===== src/rtl/muldiv_unit.sv =====
// Iterative multiply/divide unit with HI/LO result registers.
// Runs radix-2 shift-add multiply or restoring divide on operand magnitudes, then fixes up signs.
module muldiv_unit #(
  parameter int unsigned WIDTH = 32
) (
  input  logic             clk,
  input  logic             reset,
  input  logic             start,
  input  logic [1:0]       op,
  input  logic [WIDTH-1:0] srca,
  input  logic [WIDTH-1:0] srcb,
  input  logic             hi_we,
  input  logic             lo_we,
  input  logic [WIDTH-1:0] wdata,
  input  logic             flush,
  output logic [WIDTH-1:0] hi,
  output logic [WIDTH-1:0] lo,
  output logic             stall,
  output logic             done,
  output logic             divz
);

  typedef enum logic [1:0] {StIdle, StRun, StFix} state_e;

  localparam logic [WIDTH-1:0] CntLast = WIDTH'(WIDTH - 1);

  state_e               state_q, state_d;
  logic [WIDTH-1:0]     cnt_q, cnt_d;
  logic [2*WIDTH-1:0]   acc_q, acc_d;
  logic [WIDTH-1:0]     opb_q, opb_d;
  logic                 is_div_q, is_div_d;
  logic                 neg_q, neg_d;
  logic                 neg_rem_q, neg_rem_d;
  logic                 bzero_q, bzero_d;
  logic [WIDTH-1:0]     hi_q, hi_d, lo_q, lo_d;
  logic                 done_q, done_d;
  logic                 divz_q, divz_d;

  logic                 a_neg, b_neg;
  logic [WIDTH-1:0]     abs_a, abs_b;
  logic [WIDTH:0]       add_sum, shifted, diff;
  logic                 ge;
  logic [2*WIDTH-1:0]   mul_next, div_next, mul_res;
  logic [WIDTH-1:0]     quo, rem, quo_res, rem_res;

  // Signed ops (op[0] == 0) work on magnitudes; signs are reapplied in StFix.
  assign a_neg = ~op[0] & srca[WIDTH-1];
  assign b_neg = ~op[0] & srcb[WIDTH-1];
  assign abs_a = a_neg ? -srca : srca;
  assign abs_b = b_neg ? -srcb : srcb;

  // Multiply: multiplier sits in the low half and is consumed LSB first.
  assign add_sum  = {1'b0, acc_q[2*WIDTH-1:WIDTH]} + (acc_q[0] ? {1'b0, opb_q} : '0);
  assign mul_next = {add_sum, acc_q[WIDTH-1:1]};

  // Divide: remainder in the high half, dividend/quotient shifting through the low half.
  assign shifted  = {acc_q[2*WIDTH-1:WIDTH], acc_q[WIDTH-1]};
  assign diff     = shifted - {1'b0, opb_q};
  assign ge       = shifted >= {1'b0, opb_q};
  assign div_next = {(ge ? diff[WIDTH-1:0] : shifted[WIDTH-1:0]), acc_q[WIDTH-2:0], ge};

  assign mul_res = neg_q ? -acc_q : acc_q;
  assign quo     = acc_q[WIDTH-1:0];
  assign rem     = acc_q[2*WIDTH-1:WIDTH];
  assign quo_res = bzero_q ? '1 : (neg_q ? -quo : quo);
  assign rem_res = neg_rem_q ? -rem : rem;

  always_comb begin
    state_d   = state_q;
    cnt_d     = cnt_q;
    acc_d     = acc_q;
    opb_d     = opb_q;
    is_div_d  = is_div_q;
    neg_d     = neg_q;
    neg_rem_d = neg_rem_q;
    bzero_d   = bzero_q;
    hi_d      = hi_q;
    lo_d      = lo_q;
    divz_d    = divz_q;
    done_d    = 1'b0;

    unique case (state_q)
      StIdle: begin
        if (hi_we) hi_d = wdata;
        if (lo_we) lo_d = wdata;
        if (start && !flush) begin
          state_d   = StRun;
          cnt_d     = '0;
          acc_d     = {{WIDTH{1'b0}}, (op[1] ? abs_a : abs_b)};
          opb_d     = op[1] ? abs_b : abs_a;
          is_div_d  = op[1];
          neg_d     = a_neg ^ b_neg;
          neg_rem_d = a_neg;
          bzero_d   = (srcb == '0);
        end
      end
      StRun: begin
        acc_d = is_div_q ? div_next : mul_next;
        if (cnt_q == CntLast) begin
          state_d = StFix;
        end else begin
          cnt_d = cnt_q + 1'b1;
        end
      end
      StFix: begin
        state_d = StIdle;
        done_d  = 1'b1;
        if (is_div_q) begin
          hi_d   = rem_res;
          lo_d   = quo_res;
          divz_d = bzero_q;
        end else begin
          hi_d   = mul_res[2*WIDTH-1:WIDTH];
          lo_d   = mul_res[WIDTH-1:0];
          divz_d = 1'b0;
        end
      end
      default: state_d = StIdle;
    endcase

    // Abort drops the operation without touching architectural state.
    if (flush && state_q != StIdle) begin
      state_d = StIdle;
      hi_d    = hi_q;
      lo_d    = lo_q;
      divz_d  = divz_q;
      done_d  = 1'b0;
    end
  end

  always_ff @(posedge clk or negedge reset) begin
    if (!reset) begin
      state_q   <= StIdle;
      cnt_q     <= '0;
      acc_q     <= '0;
      opb_q     <= '0;
      is_div_q  <= 1'b0;
      neg_q     <= 1'b0;
      neg_rem_q <= 1'b0;
      bzero_q   <= 1'b0;
      hi_q      <= '0;
      lo_q      <= '0;
      done_q    <= 1'b0;
      divz_q    <= 1'b0;
    end else begin
      state_q   <= state_d;
      cnt_q     <= cnt_d;
      acc_q     <= acc_d;
      opb_q     <= opb_d;
      is_div_q  <= is_div_d;
      neg_q     <= neg_d;
      neg_rem_q <= neg_rem_d;
      bzero_q   <= bzero_d;
      hi_q      <= hi_d;
      lo_q      <= lo_d;
      done_q    <= done_d;
      divz_q    <= divz_d;
    end
  end

  assign hi    = hi_q;
  assign lo    = lo_q;
  assign done  = done_q;
  assign divz  = divz_q;
  assign stall = (state_q != StIdle) || (start && !flush);

endmodule


===== config.mk =====
export PLATFORM = ihp-sg13g2
export DESIGN_NAME = muldiv_unit
export DESIGN_NICKNAME = d
export VERILOG_FILES = /design/src/rtl/muldiv_unit.sv
export SDC_FILE = /design/constraint.sdc
export NUM_CORES = 1
export LEC_CHECK = 0
export BUFFER_PORTS_ARGS = -buffer_cell sg13g2_buf_2
export CAP_MARGIN = 20
export CORE_MARGIN = 22
export CORE_UTILIZATION = 43
export CTS_BUF_LIST = sg13g2_buf_4 sg13g2_buf_8
export CTS_CLUSTER_SIZE = 5
export DETAILED_ROUTE_END_ITERATION = 7
export GPL_ROUTABILITY_DRIVEN = 0
export GPL_TIMING_DRIVEN = 1
export HOLD_SLACK_MARGIN = 0.15
export PLACE_DENSITY = 0.71
export SLEW_MARGIN = 20
export SYNTH_ARGS = -nofsm -noshare
export SYNTH_HDL_FRONTEND = slang
export SYNTH_SLANG_ARGS = --single-unit

===== constraint.sdc =====
create_clock -name clk -period 6.5 [get_ports clk]
set_clock_uncertainty 0.1 [all_clocks]
set_input_delay 0.325 -clock clk [delete_from_list [all_inputs] [get_ports clk]]
set_output_delay 0.325 -clock clk [all_outputs]
set_load 0.05 [all_outputs]

* Word level (Yosys, flattened, before mapping)
Cells that the tools add are included.
** Cells by class
- $add $sub $neg :: 8
- Order comparisons :: 1
- Equal/unequal tests :: 9
- Multiplexer cells :: 29
- Bitwise operators :: 5
- Reduce and logical (&&, ||, !) cells :: 16
** Operators by type and width (count)
- 32-bit two-way mux :: 15
- 64-bit two-way mux :: 3
- 32-bit one-hot mux with 2 select lines :: 3
- 32-bit negation :: 4
- 64-bit one-hot mux with 2 select lines :: 1
- 64-bit negation :: 1
- 32-bit by 32-bit adder with 33-bit output :: 1
- 33-bit by 32-bit >= comparator with 1-bit output :: 1
- 32-bit by 1-bit adder with 32-bit output (second input constant) :: 1
- 32-bit by 5-bit equality test with 1-bit output (second input constant) :: 1
- 32-bit zero test :: 1
- 32-bit subtractor :: 1
- 3-bit AND reduction :: 3
- 2-bit != test (second input constant) :: 4
- 2-bit AND reduction :: 4
- 2-bit two-way mux :: 3
- 3-bit != test (second input constant) :: 2
- 2-bit nonzero test :: 3
- 2-bit one-hot mux with 2 select lines :: 1
- 1-bit two-way mux :: 3
- 1-bit AND :: 2
- 2-bit by 1-bit equality test with 1-bit output (second input constant) :: 1
- 2-bit equality test (second input constant) :: 1
- 1-bit logical AND :: 2
- 5 further kinds :: 6
** Storage, ports and cells
- Register bits after elaboration :: 200

* Logic depth before layout (Yosys ltp)
Gate-level depths: netlist (run 1).
- Depth after elaboration :: 6
- Mapped depth :: 23
- Mapped depth without buffers :: 16

* Worst setup path after synthesis (run 1)
Ideal clock, no wire load.
- Kind :: reg-to-reg
- Start point :: register acc_q[3]
- End point :: register hi_q[30], in the netlist hi[30]
- Library setup time :: 0.139 ns
- Arrival time :: 2.705 ns
- Data required time :: 6.261 ns
- Slack :: 3.557 ns
- Cell stages (with the launch flop) :: 23
- Buffers on the path :: 8
- Clock period less this slack :: 2.943 ns
- Path through :: dfrbpq_1 > buf_4 > or4_1 > buf_1 > or4_1 > or4_1 > buf_2 > or4_1 > or4_1 > buf_2 > or4_1 > buf_1 > or3_1 > buf_2 > or3_1 > buf_1 > nand2_1 > and2_1 > buf_1 > o21ai_1 > a21oi_1 > xnor2_1 > a221oi_1
** On the way
- Cells in the longest elaborated chain, start to end :: 4
** Ends and longest elaborated chain
- start, declared :: RTL line 29 : logic [2*WIDTH-1:0] acc_q, acc_d;
- start signal, assigned :: RTL line 135 : acc_q <= '0;
- start signal, assigned :: RTL line 148 : acc_q <= acc_d;
- 64-bit negation :: RTL line 62 : assign mul_res = neg_q ? -acc_q : acc_q;
- 64-bit two-way mux :: RTL line 62
- 32-bit two-way mux :: RTL line 108 : if (is_div_q) begin
- 32-bit one-hot mux with 2 select lines :: RTL line 82 : unique case (state_q)
- end signal, assigned :: RTL line 154 : hi_q <= hi_d;
- end, declared :: RTL line 35 : logic [WIDTH-1:0] hi_q, hi_d, lo_q, lo_d;
No other way between the ends.
A chain may end at the register's enable or synchronous reset.

* Worst setup path after layout (run 1)
- Start point :: register acc_q[32]
- End point :: register acc_q[62]
** On the way
- Cells in the longest elaborated chain, start to end :: 4
** Ends and longest elaborated chain
- 32-bit subtractor / 33-bit by 32-bit >= comparator with 1-bit output (equally long branches) :: RTL line 58, 59
- 32-bit two-way mux :: RTL line 60 : assign div_next = {(ge ? diff[WIDTH-1:0] : shifted[WIDTH-1:0]), acc_q[WIDTH-2:0], ge};
- 64-bit two-way mux * :: RTL line 98 : acc_d = is_div_q ? div_next : mul_next;
- 64-bit one-hot mux with 2 select lines * :: RTL line 82
Every way passes the cells marked *; elsewhere a longest branch is shown, timed or not.

==> flow_summary.yaml, run 1 <==
sta:
  tns_ns: 0
  fmax_ghz: 0.264
  hold_slack_ns: 0.181
  drv_fanout: 1
  worst_pin_slew_ns: 0.539
  period_needed_ns: 3.79
  rsz0062_at_grt: "false"
  finalSetupViolCount: 0
  finalHoldViolCount: 0
  slew_viol_final: 0
  final.period_utilization: 0.584
  relSlewSlack: 0.785
finish:
  antennaDiodeCount: 0
  final_cell_area_um2: 33200
  final_cell_mix: "307 x nand2_1, 288 x o21ai_1, 216 x buf_1"
  postLayoutCoreUtil: 0.460
  register_area_um2: 9800
  drive_above_1_share: 0.0907
  layout_commonest_cell: "nand2_1"
  nNetsFinal: 2646
  n_fill_cell: 4462
  multiInputGateArea_um2: 18300
  syn_to_final_growth_pct: 6.54
synth:
  synth_fp_nets: 2505
  yosysUniqueCellTypes: 35
  synth-seq-area-share: 0.315
  synth-compound-area-share: 0.197
  ys_seq_elements: 200
  synth_comb_area_leader: "simple AND/OR/NAND/NOR gates"
  synthCells: 2401
  synthSimpleGateAreaFrac: 0.236
  yosys.area.top_type: "dfrbpq_1"
  yosys.area_share.xor_xnor: 0.116
  avgSynthCellArea_um2: 13.0
  synth_top_area_share: 0.315
  yosys_warnings: 1
  synthMuxAreaShare: 0.0396
  synthTopCellsByArea: "dfrbpq_1 31%, o21ai_1 8.4%, xnor2_1 7.6%"
  synth_area_um2: 31100
place:
  placed_area_um2: 31800
  io_buffers: 170
  dp_hpwl_um: 64800
power_and_ir_drop:
  power_mw: 5.55
  p_per_area_nw_per_um2: 167
  p_int_mw: 3.46
  pwr-share-clk: 0.168
  power_frac_comb: 0.419
  p_leak_nw: 2580
  ir_drop_mv: 8.31
  power_frac_seq: 0.413
  p_sw_frac: 0.375
  switchingPower_mw: 2.08
status:
  outcome: "finished, violations left"
  violations: "max-fanout violations"
cts:
  root_buffer: "buf_8"
  cts_buffers: 49
  cts_sinks: 200
  cts_setup_buffers: 0
  clock_path_buffers: 3
  path_clk_slew_ns: 0.03
  h-tree-depth: 5
  tritoncts: "done"
  cts-resized-gates: 0
  cts_hold_buffers: 13
  clock_latency_ns: 0.32
worst_setup_path:
  cp_slowest_cell: "a221oi_1"
  start_kind: "register"
  cp_num_buf_inv: 2
  worstPathRequired_ns: 6.60
  crit_top_cell: "a221oi_1"
  critical_path_class: "register to register"
  crit_path_end_kind: "register"
  cp_top_family: "compound AO/OA/AOI/OAI gates"
  max_stage_delay_ns: 0.48
  crit_fanout: 8
  cp.arrival_ns: 3.89
  crit_chain: "buf_1, a21oi_2, a221oi_1, o21ai_1, and3_1, a221oi_1, a221oi_1, a21o_1, a221oi_1, nand3b_1, nand4_1, nand4_1, buf_1, a21oi_1, a221oi_1, nand3_1, o21ai_1, nand3b_1"
routing:
  vias: 17502
  routed_wirelength_um: 78500
  drt_iter0_drc: 1534
  antenna_left: 0
  dr.pass1.iters: 5
  avgViaCountPerCell: 6.87
  wl_per_cell_um: 30.8
  drc: 0
grt:
  grt.total_usage: 0.102
  grt_pass1_wl_um: 118000
  antenna_found_initial: 0
  grt_pass1_vias: 16643
  grt_max_degree: 17
  overflow: 0
floorplan:
  die_h_um: 313
  initial_core_util: 0.432
  die_x_um: 313
  core_um2: 72100
  tap-cell-count: 0
  die-area_um2: 98100
  io_pins: 171
  rows: 71
run:
  maxCapViolCount: 0
min_path:
  hp-class: "register to register"
synthesized netlist by cell type:
library cell and instances:
a21o_1 39, nor2b_1 31, nand2b_1 77, nand3_1 51, buf_16 1, nand2_1 307, a22oi_1 61, nor2_1 162
nand3b_1 18, nor3_1 40, buf_2 23, and4_1 7, a221oi_1 49, buf_1 269, or3_1 16, a21oi_2 1
and2_1 49, or4_1 15, or2_1 23, nor4_1 21, mux2_1 68, inv_2 1, and3_1 6, buf_8 5
inv_1 98, o21ai_1 288, xor2_1 85, dfrbpq_1 200, a21oi_1 182, nor4_2 1, nand4_1 24, xnor2_1 163
nor3_2 7, buf_4 11, nor2b_2 2
power by group through the flow:
stage	clock network, mW	registers [mW]	logic, mW
6_report	0.931	2.29	2.33
5_1_grt	0.986	2.32	2.54
2_1_floorplan	0	2.18	1.83
3_5_place_dp	0	2.30	2.27
4_1_cts	0.934	2.29	2.29
3_3_place_gp	0	2.30	2.24
logic make-up (layout without fill, tap and decap cells):
kind of cell / count (synthesis) / count (layout)
mux: 68 / 68
compound gates: 620 / 620
xor+xnor: 248 / 248
flops: 200 / 200
simple gates: 857 / 857
buf+inv: 408 / 555
layer usage:
metal	vias to the layer above	wire length, um	track usage	part of all wire
Metal4	15	6350	0.00927	0.081
Metal5	-	75	0	0.00096
Metal2	8224	40900	0.270	0.52
Metal3	785	31200	0.145	0.40
Metal1	8478	-	-	-
tightest hold or removal path, stage by stage (launching register included):
cell      delay, ns
dfrbpq_1       0.17
nand2_1        0.03
o21ai_1        0.04
sequential cells by signal, summed over array words and instances (netlist names), 2 cells and up:
signal   cells
opb_q       32
hi          32
cnt_q       32
acc_q       64
lo          32
state_q      2
worst paths after layout:
kind / startpoint / end / slack, ns / cells past startpoint
worst max-delay path: acc_q[32] / acc_q[62] / 2.71 / 18
worst max register to register: acc_q[32] / acc_q[62] / 2.71 / 18
min in group asynchronous: reset / state_q[0] / 0.52 / 2
worst min register to register: hi[23] / hi[23] / 0.18 / 2
worst min-delay path: hi[23] / hi[23] / 0.18 / 2
max in group asynchronous: reset / opb_q[25] / 4.15 / 8
through the flow:
step | instances | setup slack, ns
4_1_cts | 2548 | 2.81
3_3_place_gp | 2478 | 2.96
5_1_grt | 2548 | 2.35
6_report | 2548 | 2.71
2_1_floorplan | 2401 | 3.56
3_5_place_dp | 2478 | 2.81
area by class of cell:
| class | instances | area share |
|---|---|---|
| Sequential cell | 200 | 0.295 |
| Multi-Input combinational cell | 1793 | 0.552 |
| Clock inverter | 8 | 0.00131 |
| Clock buffer | 49 | 0.0348 |
| Inverter | 99 | 0.0163 |
| Timing Repair Buffer | 399 | 0.100 |
No activity file was read; power rests on OpenSTA's default activity.
==> inputs of run 2 (changes only) <==
==> constraint.sdc (replaced) <==
create_clock -name clk -period 3.75 [get_ports clk]
set_clock_uncertainty 0.1 [all_clocks]
set_input_delay 0.1875 -clock clk [delete_from_list [all_inputs] [get_ports clk]]
set_output_delay 0.1875 -clock clk [all_outputs]
set_load 0.05 [all_outputs]
==> run 2 against run 1 <==
Against the previous run: the flow still finishes with violations (max-fanout violations); sequential share of layout area is 1.1 points lower; total power is 75% higher; first-iteration DRC count is 0.13% higher; largest power group unchanged.
==> flow_summary.yaml, run 2 (synthesis results as in run 1) <==
routing:
  dr.pass1.iters: 5
  avgViaCountPerCell: 6.89
  antenna_left: 0
  drc: 0
  vias: 18180
  routed_wirelength_um: 80500
  wl_per_cell_um: 30.5
  drt_iter0_drc: 1536
floorplan:
  rows: 71
  io_pins: 171
  tap-cell-count: 0
  initial_core_util: 0.432
  die_x_um: 313
  die_h_um: 313
  die-area_um2: 98100
  core_um2: 72100
worst_setup_path:
  reg2reg_from: "opb_q[1]"
  cp.arrival_ns: 3.62
  max_stage_delay_ns: 0.36
  crit_chain: "nand3_1, a221oi_1, o21ai_1, and3_1, a221oi_1, a221oi_1, a21o_1, a221oi_1, nand3b_1, nand4_1, nand4_1, buf_2, buf_1, a21oi_1, a221oi_1, nand3_1, o21ai_1, nand3b_1"
  critical_path_class: "register to register"
  start_kind: "register"
  cp_num_buf_inv: 2
  worstRegToRegCells: 18
  regToRegSetupSlack_ns: 0.23
  crit_top_cell: "a221oi_1"
  cp_top_family: "compound AO/OA/AOI/OAI gates"
  worstPathRequired_ns: 3.85
  crit_path_end_kind: "register"
  crit_fanout: 6
  cp_slowest_cell: "a221oi_1"
  r2r-end: "acc_q[62]"
finish:
  multiInputGateArea_um2: 18300
  antennaDiodeCount: 0
  final_cell_mix: "307 x nand2_1, 288 x o21ai_1, 229 x buf_1"
  final_cell_area_um2: 34500
  largest_register: "acc_q"
  drive_above_1_share: 0.0910
  postLayoutCoreUtil: 0.478
  largest_reg_flops: 64
  nNetsFinal: 2735
  layout_commonest_cell: "nand2_1"
  n_fill_cell: 4384
  syn_to_final_growth_pct: 10.6
  register_area_um2: 9800
grt:
  antenna_found_initial: 0
  overflow: 0
  grt_pass1_vias: 17060
  grt_max_degree: 17
  grt.total_usage: 0.105
  grt_pass1_wl_um: 121000
sta:
  period_needed_ns: 3.52
  finalSetupViolCount: 0
  drv_fanout: 1
  relSlewSlack: 0.828
  final.period_utilization: 0.940
  finalHoldViolCount: 0
  worst_pin_slew_ns: 0.432
  slew_viol_final: 0
  fmax_ghz: 0.284
cts:
  root_buffer: "buf_8"
  cts-resized-gates: 0
  cts_buffers: 49
  path_clk_slew_ns: 0.03
  cts_sinks: 200
  clock_latency_ns: 0.32
  h-tree-depth: 5
  tritoncts: "done"
  clock_path_buffers: 3
min_path:
  min_from: "hi[25]"
  holdPathStages: 2
  hp-class: "register to register"
  holdPathEnd: "hi[25]"
status:
  outcome: "finished, violations left"
  violations: "max-fanout violations"
place:
  placed_area_um2: 31900
  io_buffers: 170
  dp_hpwl_um: 64800
power_and_ir_drop:
  p_leak_nw: 2530
  ir_drop_mv: 5.91
  p_per_area_nw_per_um2: 282
run:
  maxCapViolCount: 0
==> run 2: cell count changes in the layout (fill, tap and decap cells not counted), sizes merged <==
cell	previous run	this run
buf	435	457
dlygate4sd3	13	80
==> run 2: area by class of cell <==
class                           instances  area share
Clock buffer                           49      0.0335
Multi-Input combinational cell       1793       0.532
Timing Repair Buffer                  488       0.133
Inverter                               99      0.0157
Clock inverter                          8     0.00126
Sequential cell                       200       0.284
==> run 2: layer usage <==
metal,routed length [um],GRT usage,part of all wire,up-vias
Metal1,-,-,-,8646
Metal2,41300,0.275,0.51,8561
Metal3,31900,0.148,0.40,955
Metal4,7230,0.0103,0.090,18
Metal5,114,0,0.0014,-
==> run 2: how the worst max path moves through the flow <==
| stage | from | slack [ns] | cells after the start | endpoint |
|---|---|---|---|---|
| 3_3_place_gp | opb_q[0] | 0.31 | 17 | acc_q[62] |
| 4_1_cts | opb_q[0] | 0.23 | 17 | acc_q[62] |
| 2_1_floorplan | acc_q[3] | 0.81 | 22 | hi[30] |
| 6_report | opb_q[1] | 0.23 | 18 | acc_q[62] |
| 5_1_grt | opb_q[1] | -0.009 | 18 | acc_q[62] |
| 3_5_place_dp | opb_q[0] | 0.24 | 17 | acc_q[62] |
==> run 2: through the flow <==
step	hold slack [ns]	setup slack (ns)	total power, mW	setup TNS (ns)	instances
CTS	0.153	0.228	9.63	0	2630
global placement	0.174	0.315	7.86	0	2493
global route	0.169	-0.00871	10.2	-0.0158	2637
floorplan	0.143	0.807	6.95	0	2401
finish	0.184	0.225	9.72	0	2637
detailed placement	0.177	0.244	7.95	0	2493
==> run 2: worst register-to-register path, stage by stage, from the launching register on <==
cell      delay [ns]
dfrbpq_1        0.26
nand3_1         0.15
a221oi_1        0.36
o21ai_1         0.20
and3_1          0.13
a221oi_1        0.20
a221oi_1        0.20
a21o_1          0.19
a221oi_1        0.27
nand3b_1        0.20
nand4_1         0.22
nand4_1         0.10
buf_2           0.11
buf_1           0.12
a21oi_1         0.09
a221oi_1        0.16
nand3_1         0.14
o21ai_1         0.11
nand3b_1        0.09
==> run 2: repair_timing <==
item / CTS / global route
hold endpoints to repair: 106 / 0
hold buffers: 80 / 0
endpoints found under the setup margin: 0 / 4
setup buffers: 0 / 7
==> run 2: report_power, final <==
part           internal, mW  switching (mW)
registers              3.50           0.483
logic                  1.61            2.50
clock network         0.966           0.663
total                  6.07            3.65
==> inputs of run 3 (changes only) <==
--- a/config.mk
+++ b/config.mk
@@ -5,17 +5,17 @@
 export SDC_FILE = /design/constraint.sdc
 export NUM_CORES = 1
 export LEC_CHECK = 0
-export BUFFER_PORTS_ARGS = -buffer_cell sg13g2_buf_2
 export CAP_MARGIN = 20
 export CORE_MARGIN = 22
 export CORE_UTILIZATION = 43
 export CTS_BUF_LIST = sg13g2_buf_4 sg13g2_buf_8
 export CTS_CLUSTER_SIZE = 5
 export DETAILED_ROUTE_END_ITERATION = 7
+export DONT_BUFFER_PORTS = 1
 export GPL_ROUTABILITY_DRIVEN = 0
 export GPL_TIMING_DRIVEN = 1
 export HOLD_SLACK_MARGIN = 0.15
-export PLACE_DENSITY = 0.71
+export PLACE_DENSITY = 0.68
 export SLEW_MARGIN = 20
 export SYNTH_ARGS = -nofsm -noshare
 export SYNTH_HDL_FRONTEND = slang
==> run 3 against run 2 <==
Against the previous run: register-to-register slack better by 0.03 ns; count of clock-buffer cells in the layout is the same; cell count fell by 6.2%; the run ends with negative hold slack, max-fanout violations unresolved.
==> flow_summary.yaml, run 3 (synthesis results as in run 1) <==
worst_setup_path:
  worstPathRequired_ns: 3.84
  cp.arrival_ns: 3.59
  regToRegSetupSlack_ns: 0.26
  crit_path_end_kind: "register"
  critical_path_class: "register to register"
  crit_fanout: 8
  start_kind: "register"
  cp-startpoint: "opb_q[1]"
  reg2reg_from: "opb_q[1]"
grt:
  grt_max_degree: 175
  grt_pass1_wl_um: 119000
  overflow: 0
  grt.total_usage: 0.104
  grt_pass1_vias: 16283
  antenna_found_initial: 0
routing:
  avgViaCountPerCell: 7.08
  antenna_left: 0
  vias: 17526
  routed_wirelength_um: 80300
  drt_iter0_drc: 1369
  drc: 0
  wl_per_cell_um: 32.4
  dr.pass1.iters: 5
finish:
  largest_reg_flops: 64
  drive_above_1_share: 0.0267
  syn_to_final_growth_pct: 7.11
  nNetsFinal: 2572
  antennaDiodeCount: 0
  layout_commonest_cell: "nand2_1"
  largest_register: "acc_q"
  final_cell_mix: "307 x nand2_1, 288 x o21ai_1, 200 x dfrbpq_1"
  fin_cells: 2474
power_and_ir_drop:
  p_leak_nw: 2600
  p_per_area_nw_per_um2: 288
  ir_drop_mv: 7.63
place:
  place_ws_ns: 0.324
  placedCellCount: 2281
  io_buffers: 0
  dp_hpwl_um: 62500
floorplan:
  rows: 71
  io_pins: 171
  core_um2: 72100
  initial_core_util: 0.432
  die_x_um: 313
  die_h_um: 313
  tap-cell-count: 0
  die-area_um2: 98100
run:
  maxCapViolCount: 0
sta:
  slew_viol_final: 0
  period_needed_ns: 3.49
  drv_fanout: 1
  final.period_utilization: 0.932
  fmax_ghz: 0.286
  worst_pin_slew_ns: 0.484
  finalHoldViolCount: 7
  tns_ns: 0
  hold_slack_ns: -0.0527
  relSlewSlack: 0.807
  rsz0062_at_grt: "false"
  setup_ws_ns: 0.256
  finalSetupViolCount: 0
cts:
  cts_setup_buffers: 0
  cts_hold_buffers: 122
  clock_latency_ns: 0.32
  tritoncts: "done"
  cts-resized-gates: 0
  cts_sinks: 200
  clock_path_buffers: 3
  path_clk_slew_ns: 0.03
  h-tree-depth: 5
  cts_buffers: 49
  root_buffer: "buf_8"
min_path:
  hp-class: "input pin to asynchronous set/reset pin"
status:
  violations: "negative hold slack, max-fanout violations"
  outcome: "finished, violations left"
[run 3: changes by cell type in the layout (fill, tap and decap cells not counted)]
cell           before  now
buf_4               0    1
dlygate4sd3_1      80  124
buf_1             229  196
buf_2             179    4
[run 3: cell type report]
class                           count  area [um2]
Fill cell                        4337       38800
Inverter                           99         541
Sequential cell                   200        9800
Timing Repair Buffer              325        3500
Clock inverter                      8        43.5
Clock buffer                       49        1160
Multi-Input combinational cell   1793       18300
[run 3: worst max-delay path, stage by stage, from the launching register on]
cell and delay [ns]:
dfrbpq_1 0.26, nand3_1 0.16, a221oi_1 0.45, o21ai_1 0.21, and3_1 0.14, a221oi_1 0.21, a221oi_1 0.15, a21o_1 0.18
a221oi_1 0.22, nand3b_1 0.18, nand4_1 0.19, nand4_1 0.21, buf_1 0.12, a21oi_1 0.07, a221oi_1 0.18, nand3_1 0.15
o21ai_1 0.12, nand3b_1 0.08
[run 3: stage by stage]
| stage | utilization | power (mW) | area [um2] |
|---|---|---|---|
| floorplan | - | 6.95 | 31100 |
| global placement | 0.417 | 7.73 | 30000 |
| detailed placement | 0.417 | 7.80 | 30000 |
| CTS | 0.461 | 9.55 | 33200 |
| global route | 0.462 | 10.1 | 33400 |
| finish | 0.462 | 9.61 | 33400 |
[run 3: report_power, final]
part | internal, mW | total (mW) | switching, mW
Combinational | 1.55 | 3.80 | 2.25
Sequential | 3.50 | 4.18 | 0.685
Clock | 0.966 | 1.63 | 0.660
Total | 6.01 | 9.61 | 3.59
[run 3: worst paths after layout]
kind	end	cells past startpoint
worst max register to register	acc_q[62]	17
worst min-delay path	cnt_q[23]	0
min in group clk	opb_q[31]	5
worst max-delay path	acc_q[62]	17
worst min register to register	opb_q[18]	2
max in group asynchronous	cnt_q[0]	3
[run 3: metal layers]
layer	track usage	wire [um]	share of wire	vias to the layer above
Metal1	-	-	-	8333
Metal2	0.267	40200	0.50	8250
Metal3	0.149	32400	0.40	933
Metal4	0.0125	7440	0.093	10
Metal5	0.000453	211	0.0026	-
